[config.mk]
export PLATFORM = ihp-sg13g2
export DESIGN_NAME = svcs_frame_packer
export DESIGN_NICKNAME = d
export VERILOG_FILES = /design/src/rtl/svcs_frame_pkg.sv /design/src/rtl/svcs_frame_oreg.sv /design/src/rtl/svcs_frame_packer.sv
export SDC_FILE = /design/constraint.sdc
export NUM_CORES = 1
export LEC_CHECK = 0
export BUFFER_PORTS_ARGS = -buffer_cell sg13g2_buf_2
export CAP_MARGIN = 25
export CORE_MARGIN = 35
export CORE_UTILIZATION = 45
export CTS_BUF_LIST = sg13g2_buf_4 sg13g2_buf_8 sg13g2_buf_16
export DETAILED_ROUTE_END_ITERATION = 7
export PLACE_DENSITY = 0.74
export SLEW_MARGIN = 10
export SYNTH_ARGS = -nofsm -noshare
export SYNTH_HDL_FRONTEND = slang
export SYNTH_SLANG_ARGS = --single-unit
export TNS_END_PERCENT = 10
[constraint.sdc]
create_clock -name clk -period 5.2 [get_ports clk]
set_clock_uncertainty 0.2 [all_clocks]
set_input_delay 1.04 -clock clk [delete_from_list [all_inputs] [get_ports clk]]
set_output_delay 1.04 -clock clk [all_outputs]
set_load 0.02 [all_outputs]
[src/rtl/svcs_frame_pkg.sv]
// Shared SVCS frame definitions: transfer type codes, header field layout,
// and the word-count / header-pack / string-tail-mask helpers.
package svcs_frame_pkg;

    typedef enum logic [2:0] {
        SVCS_BYTE   = 3'd0,
        SVCS_INT    = 3'd1,
        SVCS_REAL   = 3'd2,
        SVCS_INTV   = 3'd3,
        SVCS_REALV  = 3'd4,
        SVCS_STRING = 3'd5
    } svcs_type_e;

    typedef enum logic [1:0] {
        ST_IDLE,
        ST_PAYLOAD,
        ST_TRAIL
    } pack_state_e;

    localparam int HDR_TYPE_LSB = 29;
    localparam int HDR_TYPE_W   = 3;
    localparam int HDR_SEQ_LSB  = 16;
    localparam int HDR_SEQ_W    = 13;
    localparam int HDR_SIZE_LSB = 0;
    localparam int HDR_SIZE_W   = 16;

    function automatic logic [16:0] svcs_word_count(input logic [2:0] t, input logic [15:0] size);
        logic [16:0] wc;
        case (t)
            SVCS_BYTE, SVCS_INT: wc = 17'd1;
            SVCS_REAL:           wc = 17'd2;
            SVCS_INTV:           wc = {1'b0, size};
            SVCS_REALV:          wc = {size, 1'b0};
            SVCS_STRING:         wc = ({1'b0, size} + 17'd3) >> 2;
            default:             wc = '0;
        endcase
        return wc;
    endfunction

    // Scalar types carry no size; the field is zeroed so the receiver never sees junk.
    function automatic logic [31:0] svcs_hdr_pack(input logic [HDR_TYPE_W-1:0] t,
                                                  input logic [HDR_SEQ_W-1:0]  s,
                                                  input logic [HDR_SIZE_W-1:0] size);
        logic [31:0] w;
        w = '0;
        w[HDR_TYPE_LSB +: HDR_TYPE_W] = t;
        w[HDR_SEQ_LSB  +: HDR_SEQ_W]  = s;
        if (t != SVCS_BYTE && t != SVCS_INT && t != SVCS_REAL)
            w[HDR_SIZE_LSB +: HDR_SIZE_W] = size;
        return w;
    endfunction

    function automatic logic [31:0] svcs_str_mask(input logic [15:0] size);
        logic [31:0] m;
        case (size & 16'h0003)
            16'd1:   m = 32'h0000_00FF;
            16'd2:   m = 32'h0000_FFFF;
            16'd3:   m = 32'h00FF_FFFF;
            default: m = 32'hFFFF_FFFF;
        endcase
        return m;
    endfunction

endpackage

[src/rtl/svcs_frame_oreg.sv]
// One-entry valid/ready output register; loads in the cycle slot_free is high, data visible next cycle.
// Holds data/valid stable while stalled; slot_free = empty or being drained this cycle.
module svcs_frame_oreg #(
    parameter int W = 33
) (
    input  logic         clk,
    input  logic         rst,
    input  logic         in_vld,
    input  logic [W-1:0] in_dat,
    output logic         slot_free,
    output logic         out_vld,
    input  logic         out_rdy,
    output logic [W-1:0] out_dat
);

    logic         vld_q, vld_d;
    logic [W-1:0] dat_q, dat_d;

    assign slot_free = !vld_q || out_rdy;
    assign out_vld   = vld_q;
    assign out_dat   = dat_q;

    always_comb begin
        vld_d = vld_q;
        dat_d = dat_q;
        if (slot_free) begin
            vld_d = in_vld;
            if (in_vld)
                dat_d = in_dat;
        end
    end

    always_ff @(posedge clk or posedge rst) begin
        if (rst) begin
            vld_q <= 1'b0;
            dat_q <= '0;
        end else begin
            vld_q <= vld_d;
            dat_q <= dat_d;
        end
    end

endmodule

[src/rtl/svcs_frame_packer.sv]
// Frames SVCS transfers as header, W payload words, XOR trailer; header visible one cycle after accept.
// Stalls hdr/data intake whenever the single output slot is occupied and not draining.
module svcs_frame_packer
    import svcs_frame_pkg::*;
#(
    parameter int unsigned MAX_SIZE = 1024
) (
    input  logic        clk,
    input  logic        rst,
    input  logic        hdr_valid,
    output logic        hdr_ready,
    input  logic [2:0]  hdr_type,
    input  logic [15:0] hdr_size,
    input  logic        data_valid,
    output logic        data_ready,
    input  logic [31:0] data,
    output logic        out_valid,
    input  logic        out_ready,
    output logic [31:0] out_data,
    output logic        out_last,
    output logic        err,
    output logic [12:0] seq
);

    localparam logic [16:0] MAX_SIZE_L = MAX_SIZE[16:0];

    pack_state_e state_q, state_d;
    logic [16:0] cnt_q, cnt_d;
    logic [31:0] csum_q, csum_d;
    logic [12:0] seq_q, seq_d;
    logic [2:0]  type_q, type_d;
    logic [15:0] size_q, size_d;
    logic        err_q, err_d;

    logic        slot_free;
    logic        oreg_in_vld;
    logic [32:0] oreg_in_dat;
    logic [32:0] oreg_out_dat;
    logic        hdr_fire, data_fire, hdr_illegal, hdr_sized;
    logic [16:0] hdr_wc;
    logic [31:0] hdr_word, pay_mask, pay_word;

    // Gated by rst so both readies read 0 while reset is held.
    assign hdr_ready  = !rst && state_q == ST_IDLE    && slot_free;
    assign data_ready = !rst && state_q == ST_PAYLOAD && slot_free;
    assign hdr_fire   = hdr_valid  && hdr_ready;
    assign data_fire  = data_valid && data_ready;

    assign hdr_sized   = hdr_type == SVCS_INTV || hdr_type == SVCS_REALV || hdr_type == SVCS_STRING;
    assign hdr_illegal = hdr_type > 3'd5 || (hdr_sized && {1'b0, hdr_size} > MAX_SIZE_L);
    assign hdr_wc      = svcs_word_count(hdr_type, hdr_size);
    assign hdr_word    = svcs_hdr_pack(hdr_type, seq_q, hdr_size);

    always_comb begin
        pay_mask = 32'hFFFF_FFFF;
        if (type_q == SVCS_BYTE)
            pay_mask = 32'h0000_00FF;
        else if (type_q == SVCS_STRING && cnt_q == 17'd1)
            pay_mask = svcs_str_mask(size_q);
        pay_word = data & pay_mask;
    end

    always_comb begin
        state_d     = state_q;
        cnt_d       = cnt_q;
        csum_d      = csum_q;
        seq_d       = seq_q;
        type_d      = type_q;
        size_d      = size_q;
        err_d       = 1'b0;
        oreg_in_vld = 1'b0;
        oreg_in_dat = '0;
        case (state_q)
            ST_IDLE: begin
                if (hdr_fire) begin
                    if (hdr_illegal) begin
                        err_d = 1'b1;
                    end else begin
                        oreg_in_vld = 1'b1;
                        oreg_in_dat = {1'b0, hdr_word};
                        csum_d      = hdr_word;
                        seq_d       = seq_q + 13'd1;
                        type_d      = hdr_type;
                        size_d      = hdr_size;
                        cnt_d       = hdr_wc;
                        state_d     = (hdr_wc == 17'd0) ? ST_TRAIL : ST_PAYLOAD;
                    end
                end
            end
            ST_PAYLOAD: begin
                if (data_fire) begin
                    oreg_in_vld = 1'b1;
                    oreg_in_dat = {1'b0, pay_word};
                    csum_d      = csum_q ^ pay_word;
                    cnt_d       = cnt_q - 17'd1;
                    if (cnt_q == 17'd1)
                        state_d = ST_TRAIL;
                end
            end
            ST_TRAIL: begin
                if (slot_free) begin
                    oreg_in_vld = 1'b1;
                    oreg_in_dat = {1'b1, csum_q};
                    state_d     = ST_IDLE;
                end
            end
            default: state_d = ST_IDLE;
        endcase
    end

    always_ff @(posedge clk or posedge rst) begin
        if (rst) begin
            state_q <= ST_IDLE;
            cnt_q   <= '0;
            csum_q  <= '0;
            seq_q   <= '0;
            type_q  <= '0;
            size_q  <= '0;
            err_q   <= 1'b0;
        end else begin
            state_q <= state_d;
            cnt_q   <= cnt_d;
            csum_q  <= csum_d;
            seq_q   <= seq_d;
            type_q  <= type_d;
            size_q  <= size_d;
            err_q   <= err_d;
        end
    end

    svcs_frame_oreg #(.W(33)) u_oreg (
        .clk       (clk),
        .rst       (rst),
        .in_vld    (oreg_in_vld),
        .in_dat    (oreg_in_dat),
        .slot_free (slot_free),
        .out_vld   (out_valid),
        .out_rdy   (out_ready),
        .out_dat   (oreg_out_dat)
    );

    assign out_data = oreg_out_dat[31:0];
    assign out_last = oreg_out_dat[32];
    assign err      = err_q;
    assign seq      = seq_q;

endmodule

==> reports/results.ini, run 1 <==
[setup_path]
cp_data_required_time_ns=5.17
rr_startpoint=state_q[0]$_DFFE_PP0P_
crit_type=input port to flip-flop
slowest_stage=a221oi_1
rrSetupSlack_ns=2.82
cp_max_fo=8
slowest_delay_ns=0.37
crit_chain=buf_2 > nor2_1 > nand4_1 > a221oi_1 > a21o_1 > buf_1 > buf_1 > buf_1 > buf_1 > o21ai_1 > a22oi_1
cp-start-kind=input port
worstRegToRegCells=9
critPathMostFrequentCell=buf_1
endpoint_kind=flip-flop
arrival_ns=3.00
reg2reg_to=csum_q[1]$_DFFE_PP0P_

[outcome]
violations=max-fanout violations
outcome=finished, violations left

[power_and_ir_drop]
peakVddDrop_uv=5170
power_density_nw_per_um2=229.0
leakagePower_uw=0.8092

[routing]
routed-wl-metal3_mm=13.15
drt_iter0_markers=387
viasPerCell=6.805
first_pass_iters=4
drtAntennaViolNets=0
wl_per_cell_um=31.85
drc=0
drt-metal2-wl_mm=13.38
metal4_length_mm=1.536
vias=6002
routed_wl_mm=28.09

[cts]
cts_tree=built
cts_buffer_depth=2
cts_root_buf=buf_8
cts.clk_slew.worst_paths_ns=0.03
cts_made_buffers=17
clk_latency_ns=0.30
htree_levels=4
post-cts-setup-buffers=0
ctsResizeCount=0
ctsHoldBuffers=0
cts.sinks=104

[timing]
finalSetupViolCount=0
fin_hold_ws_ns=0.08120
rsz0062_at_grt=false
tightestPinTransition_ns=0.4433
drv_fanout=1
tns_ns=0
fin_crit_sh_pct=58.34
drv_slew=0
min_period_ns=3.033
max_slew_margin_pct=82.32
max_freq_mhz=329.7
finalHoldViolations=0

[min_path]
hold_depth=2
worstHoldStart=u_oreg.out_dat[13]$_DFFE_PP0P_
hp-class=flip-flop to flip-flop
min_to=u_oreg.out_dat[13]$_DFFE_PP0P_

[layout]
areaGrowthSynthToFinish_pct=12.84
final_common_cell=o21ai_1
final_cell_mix=o21ai_1, buf_2, dfrbpq_1
finalNetCount=932
drive_gt1_share_pct=14.85
n_antenna_cell=0

[yosys]
netlist_instances=749
synthXorXnorAreaFrac_pct=3.270
synth_area_per_cell_um2=15.41
synth_simple_gate_area_share_pct=18.88
syn_nets=805
ys_warn_count=1
synth_compound_area_share_pct=20.12
synth_comb_area_leader=compound AO/OA/AOI/OAI gates
synth-seq-area-share_pct=44.15
synthMuxAreaShare_pct=4.874
ys_seq_elements=104
netlist_area_um2=11540
synth_cell_type_count=35

[floorplanning]
tap_cells=0
dieWidth_um=230.2
core_um2=24770
rows=41
pin_count=106
die_area_um2=52970
start_util_pct=46.60
fp.dieH_um=230.2

[global_route]
first_global_vias=6007
grt_pass1_wl_mm=41.85
grt_max_degree=17
overflow=0
grt_use_total_pct=6.928
use_metal3_pct=11.63
busiest_layer=Metal2
gr-usage-metal4_pct=0.09877
antenna_found_initial=0
metal2_usage_pct=16.46

[placed_design]
hpwl_mm=22.65
globalplace.congestion=0.5380
port_buffers=105

[run]
cap_violations=0

state kept, by name, summed over array words and instances (netlist names):
register        count
size_q              2
u_oreg.out_dat     33
err                 1
type_q              3
cnt_q              17
csum_q             32
seq                13
state_q             2
u_oreg.out_vld      1
how the worst max path moves through the flow:
stage	startpoint	slack, ns	end
after detailed placement	hdr_size[1]	1.94	csum_q[1]$_DFFE_PP0P_
after global routing	hdr_size[7]	2.12	csum_q[1]$_DFFE_PP0P_
after floorplan	rst	1.19	u_oreg.out_dat[24]$_DFFE_PP0P_
after global placement	hdr_size[7]	2.03	csum_q[4]$_DFFE_PP0P_
after CTS	hdr_size[1]	2.25	csum_q[1]$_DFFE_PP0P_
final	hdr_size[1]	2.17	csum_q[1]$_DFFE_PP0P_
cells by family after synthesis:
kind of cell / after synthesis
AO/OA/AOI/OAI: 236
multiplexers: 31
flip-flops: 104
XOR/XNOR: 26
buffers and inverters: 109
AND/OR/NAND/NOR: 243
where the power goes:
part	internal, uW	switching [uW]	total, uW
Combinational	278	457	735
Sequential	1410	130	1540
Clock	465	239	705
Total	2160	827	2980
metrics by stage:
step	power [uW]	util, %	cell area, um^2	setup slack [ns]	std cells
after floorplan	2059	-	11540	1.194	749
after global placement	2258	49.38	12230	2.031	857
after detailed placement	2272	49.38	12230	1.940	857
after CTS	2979	52.58	13030	2.254	882
after global routing	3120	52.58	13030	2.115	882
final	2983	52.58	13030	2.167	882
critical path: cells and delay by family:
| family | cells | cell delay, ns |
|---|---|---|
| buf+inv | 5 | 0.82 |
| compound gates | 4 | 0.81 |
| simple gates | 2 | 0.32 |
per-layer routing:
metal / share of wire, % / vias to the layer above
Metal5: 0.082 / -
Metal4: 5.5 / 4
Metal3: 47 / 227
Metal2: 48 / 2783
Metal1: - / 2988
cell type report:
class	count	area (um^2)
inverters	39	212.3
fillers	1412	11750
clock inverters	8	43.55
multi-input cells	536	5443
flip-flops and latches	104	5095
clock buffers	17	749.3
repair buffers	178	1482
synth_stat cells, drive strengths merged:
cell | number | area share (%)
xor2 | 2 | 0.25
inv | 39 | 1.8
o21ai | 108 | 8.5
nand2b | 10 | 0.79
nand3b | 1 | 0.11
nor2 | 46 | 2.9
and4 | 3 | 0.38
a21o | 9 | 0.99
nor2b | 11 | 0.86
a221oi | 4 | 0.50
and3 | 3 | 0.33
and2 | 9 | 0.72
or4 | 4 | 0.50
mux2 | 31 | 4.9
a22oi | 65 | 6.1
xnor2 | 24 | 3.0
nor3 | 18 | 1.5
nand2 | 67 | 4.2
or3 | 8 | 0.88
nor4 | 12 | 1.4
a21oi | 50 | 4.0
dfrbpq | 104 | 44
buf | 70 | 6.9
or2 | 5 | 0.39
nand3 | 33 | 2.6
nand4 | 13 | 1.2
Note: power is estimated with default switching activity, not from simulation.
==> inputs of run 2 (changes only) <==
--- a/config.mk
+++ b/config.mk
@@ -11,7 +11,7 @@
 export CORE_UTILIZATION = 45
 export CTS_BUF_LIST = sg13g2_buf_4 sg13g2_buf_8 sg13g2_buf_16
 export DETAILED_ROUTE_END_ITERATION = 7
-export PLACE_DENSITY = 0.74
+export PLACE_DENSITY = 0.77
 export SLEW_MARGIN = 10
 export SYNTH_ARGS = -nofsm -noshare
 export SYNTH_HDL_FRONTEND = slang
==> constraint.sdc (replaced) <==
create_clock -name clk -period 2.7 [get_ports clk]
set_clock_uncertainty 0.2 [all_clocks]
set_input_delay 0.54 -clock clk [delete_from_list [all_inputs] [get_ports clk]]
set_output_delay 0.54 -clock clk [all_outputs]
set_load 0.02 [all_outputs]
==> reports/results.ini, run 2 (synthesis results as in run 1) <==
[layout]
drive_gt1_share_pct=15.17
postLayoutCellArea_um2=13110
final_cell_mix=o21ai_1, buf_2, dfrbpq_1
areaGrowthSynthToFinish_pct=13.58
fillers=1386
largest_reg_flops=33
n_antenna_cell=0
final_common_cell=o21ai_1
finalNetCount=940

[power_and_ir_drop]
leakagePower_uw=0.8090
power_density_nw_per_um2=439.3
peakVddDrop_uv=5373

[global_route]
antenna_found_initial=0
grt_max_degree=17
grt_use_total_pct=7.000
overflow=0
first_global_vias=6042
grt_pass1_wl_mm=42.04

[floorplanning]
tap_cells=0
core_um2=24770
dieWidth_um=230.2
start_util_pct=46.60
die_area_um2=52970
fp.dieH_um=230.2
rows=41
pin_count=106

[setup_path]
cpLargestDelayFamily=simple AND/OR/NAND/NOR gates
rr_startpoint=u_oreg.out_vld$_DFFE_PP0P_
cp-startpoint=hdr_size[7]
reg2reg_to=u_oreg.out_dat[0]$_DFFE_PP0P_
cp_data_required_time_ns=2.68
slowest_delay_ns=0.25
cp-start-kind=input port
path_buf_inv=3
crit_end=seq[8]$_DFFE_PP0P_
rrSetupSlack_ns=0.73
slowest_stage=a221oi_1
cp_max_fo=8
crit_type=input port to flip-flop
arrival_ns=2.13
cp.depth=10
worstRegToRegCells=8
endpoint_kind=flip-flop
crit_chain=buf_2 > nor3_1 > nand4_1 > a221oi_1 > buf_1 > and2_1 > and2_1 > buf_1 > nand4_1 > xnor2_1

[routing]
wl_per_cell_um=31.78
drt_iter0_markers=354
vias=6029
first_pass_iters=4
drc=0
routed_wl_mm=28.29
drtAntennaViolNets=0
viasPerCell=6.774

[cts]
htree_levels=4
cts_buffer_depth=2
clk_latency_ns=0.30
cts_made_buffers=17
ctsResizeCount=0
cts.sinks=104
ctsHoldBuffers=0
post-cts-setup-buffers=0
cts_tree=built
cts.clk_slew.worst_paths_ns=0.03
cts_root_buf=buf_8

[placed_design]
port_buffers=105
dpl_cell_area_um2=12320
hpwl_mm=22.56
globalplace.congestion=0.5289

[outcome]
violations=max-fanout violations
outcome=finished, violations left

[timing]
max_freq_mhz=464.8
finalSetupViolCount=0
drv_fanout=1
fin_crit_sh_pct=79.69
tns_ns=0
tightestPinTransition_ns=0.4056
finalHoldViolations=0
drv_slew=0
rsz0062_at_grt=false
max_slew_margin_pct=83.82
min_period_ns=2.152

[min_path]
hp-class=flip-flop to flip-flop

[run]
cap_violations=0

==> run 2: worst min-delay path by stage <==
stage / start / to / slack (ns) / cells past startpoint
after detailed placement: u_oreg.out_dat[15]$_DFFE_PP0P_ / u_oreg.out_dat[15]$_DFFE_PP0P_ / 0.08 / 2
after global routing: u_oreg.out_dat[15]$_DFFE_PP0P_ / u_oreg.out_dat[15]$_DFFE_PP0P_ / 0.09 / 2
after floorplan: cnt_q[6]$_DFFE_PP0P_ / cnt_q[6]$_DFFE_PP0P_ / 0.07 / 2
after CTS: u_oreg.out_dat[15]$_DFFE_PP0P_ / u_oreg.out_dat[15]$_DFFE_PP0P_ / 0.08 / 2
after global placement: u_oreg.out_dat[11]$_DFFE_PP0P_ / u_oreg.out_dat[11]$_DFFE_PP0P_ / 0.07 / 2
final: u_oreg.out_dat[12]$_DFFE_PP0P_ / u_oreg.out_dat[12]$_DFFE_PP0P_ / 0.08 / 2
==> run 2: metal layers <==
metal   routed length (um)  track usage, %  vias to the layer above
Metal1                   -               -                     3008
Metal2               13910           16.64                     2811
Metal3               13160           11.71                      208
Metal4                1215          0.1399                        2
Metal5                   1               0                        -
==> run 2: tightest hold or removal path, stage by stage, from the launching register on <==
cell and delay, ns:
dfrbpq_1 0.18, nand2_1 0.03, o21ai_1 0.04
==> run 2: area by class of cell <==
cell class | count | area, um^2 | area share, %
multi-input combinational | 536 | 5443 | 41.52
sequential | 104 | 5095 | 38.86
clock buffer | 17 | 749.3 | 5.715
inverter | 39 | 214.1 | 1.633
timing repair buffer | 186 | 1566 | 11.94
clock inverter | 8 | 43.55 | 0.3321
==> run 2: power breakdown <==
| group | internal, uW | switching (uW) | total (uW) |
|---|---|---|---|
| logic | 547 | 887 | 1430 |
| clock network | 897 | 469 | 1370 |
| registers | 2720 | 238 | 2960 |
==> run 2: stage by stage <==
stage / utilization (%) / total power [uW] / hold slack, ns / setup slack, ns / std cells
2_1_floorplan: - / 3958 / 0.07023 / 0.03811 / 749
3_3_place_gp: 49.73 / 4342 / 0.07241 / 0.3170 / 865
4_1_cts: 52.93 / 5764 / 0.08405 / 0.5993 / 890
6_report: 52.93 / 5759 / 0.08171 / 0.5484 / 890
5_1_grt: 52.93 / 6024 / 0.08929 / 0.4354 / 890
3_5_place_dp: 49.73 / 4387 / 0.07502 / 0.2815 / 865
==> inputs of run 3 (changes only) <==
==> constraint.sdc (replaced) <==
create_clock -name clk -period 1.9 [get_ports clk]
set_clock_uncertainty 0.2 [all_clocks]
set_input_delay 0.38 -clock clk [delete_from_list [all_inputs] [get_ports clk]]
set_output_delay 0.38 -clock clk [all_outputs]
set_load 0.02 [all_outputs]
==> reports/results.ini, run 3 (synthesis results as in run 1) <==
[routing]
vias=6303
routed_wl_mm=29.33
drt_iter0_markers=355
drc=0
wl_per_cell_um=30.20
viasPerCell=6.491
drtAntennaViolNets=0
first_pass_iters=5

[power_and_ir_drop]
peakVddDrop_uv=10830
finalPower_uw=8310
power_density_nw_per_um2=595.5
leakagePower_uw=0.7608

[setup_path]
rr_startpoint=u_oreg.out_vld$_DFFE_PP0P_
endpoint_kind=flip-flop
worstRegToRegCells=9
cp-start-kind=flip-flop
crit_type=flip-flop to flip-flop
rrSetupSlack_ns=0.07
cp_data_required_time_ns=1.88
reg2reg_to=u_oreg.out_dat[19]$_DFFE_PP0P_
cp_max_fo=8
arrival_ns=1.81

[run]
cap_violations=0

[timing]
tns_ns=0
fin_crit_sh_pct=96.12
min_period_ns=1.826
rsz0062_at_grt=false
drv_slew=0
max_slew_margin_pct=86.20
tightestPinTransition_ns=0.3460
finalSetupViolCount=0
drv_fanout=1
finalHoldViolations=0
max_freq_mhz=547.6

[min_path]
hp-class=input port to flip-flop
min_to=csum_q[12]$_DFFE_PP0P_
hold_depth=3
worstHoldStart=data[12]

[cts]
cts_buffer_depth=2
cts.clk_slew.worst_paths_ns=0.03
htree_levels=4
cts_tree=built
clk_latency_ns=0.30
cts.sinks=104
cts_made_buffers=17
cts_root_buf=buf_8

[floorplanning]
pin_count=106
core_um2=24770
start_util_pct=46.60
tap_cells=0
die_area_um2=52970
fp.dieH_um=230.2
rows=41
dieWidth_um=230.2

[layout]
final_common_cell=buf_2
finalNetCount=1021
final_cell_mix=buf_2, buf_1, o21ai_1
n_antenna_cell=0
layoutNonFillerInstCount=971
drive_gt1_share_pct=18.02
largest_reg_flops=33
utilization_pct=56.34
postLayoutCellArea_um2=13960
areaGrowthSynthToFinish_pct=20.91

[global_route]
grt_pass1_wl_mm=43.31
overflow=0
grt_use_total_pct=7.217
grt_max_degree=17
antenna_found_initial=0
first_global_vias=6274

[outcome]
outcome=finished, violations left
violations=max-fanout violations

[placed_design]
dp.cells=944
globalplace.congestion=0.5308
dpl_cell_area_um2=13130
hpwl_mm=23.96
port_buffers=105

[run 3: critical path, stage by stage, from the launching register on]
cell and delay, ns:
dfrbpq_1 0.19, nor2b_1 0.23, nor4_1 0.09, buf_2 0.09, and2_1 0.12, a21o_1 0.16, a21oi_2 0.20, buf_4 0.18
buf_8 0.09, mux2_1 0.16
[run 3: repair_timing]
item / in CTS / in global routing
setup buffers: 0 / 2
endpoints found under the setup margin: 0 / 36
hold buffers: 0 / 0
gates resized for setup: 0 / 2
[run 3: cell type report]
cell class                      count  area [um^2]
Multi-Input combinational cell    536         5450
Sequential cell                   104         5095
Timing Repair Buffer              267         2393
Fill cell                        1385        10820
Inverter                           39        225.0
Clock buffer                       17        749.3
Clock inverter                      8        43.55
[run 3: per-layer routing]
layer	routed length [um]	global-route usage (%)	vias to the layer above
Metal3	13590	12.10	239
Metal4	1409	0	0
Metal5	0	0	-
Metal1	-	-	3176
Metal2	14330	17.28	2888
[run 3: worst max-delay path by stage]
stage	startpoint	to	slack (ns)	cells past startpoint
after floorplan	out_ready	seq[12]$_DFFE_PP0P_	-0.05	10
after global placement	hdr_size[7]	u_oreg.out_dat[18]$_DFFE_PP0P_	-0.16	10
after detailed placement	hdr_size[7]	u_oreg.out_dat[17]$_DFFE_PP0P_	-0.22	10
after CTS	u_oreg.out_vld$_DFFE_PP0P_	u_oreg.out_dat[11]$_DFFE_PP0P_	0.03	10
after global routing	u_oreg.out_vld$_DFFE_PP0P_	u_oreg.out_dat[19]$_DFFE_PP0P_	0.008	9
final	u_oreg.out_vld$_DFFE_PP0P_	u_oreg.out_dat[19]$_DFFE_PP0P_	0.07	9
[run 3: per-stage QoR]
| step | hold slack [ns] | setup WS (ns) |
|---|---|---|
| after floorplan | 0.07023 | -0.04812 |
| final | 0.07207 | 0.07372 |
| after CTS | 0.04929 | 0.03030 |
| after detailed placement | 0.07682 | -0.2172 |
| after global placement | 0.07203 | -0.1592 |
| after global routing | 0.06248 | 0.008088 |
[run 3: report_power, final]
part           total (uW)  switching (uW)  internal (uW)
Sequential           4190             327           3870
Combinational        2190            1300            890
Clock                1930             657           1270
Total                8310            2280           6030
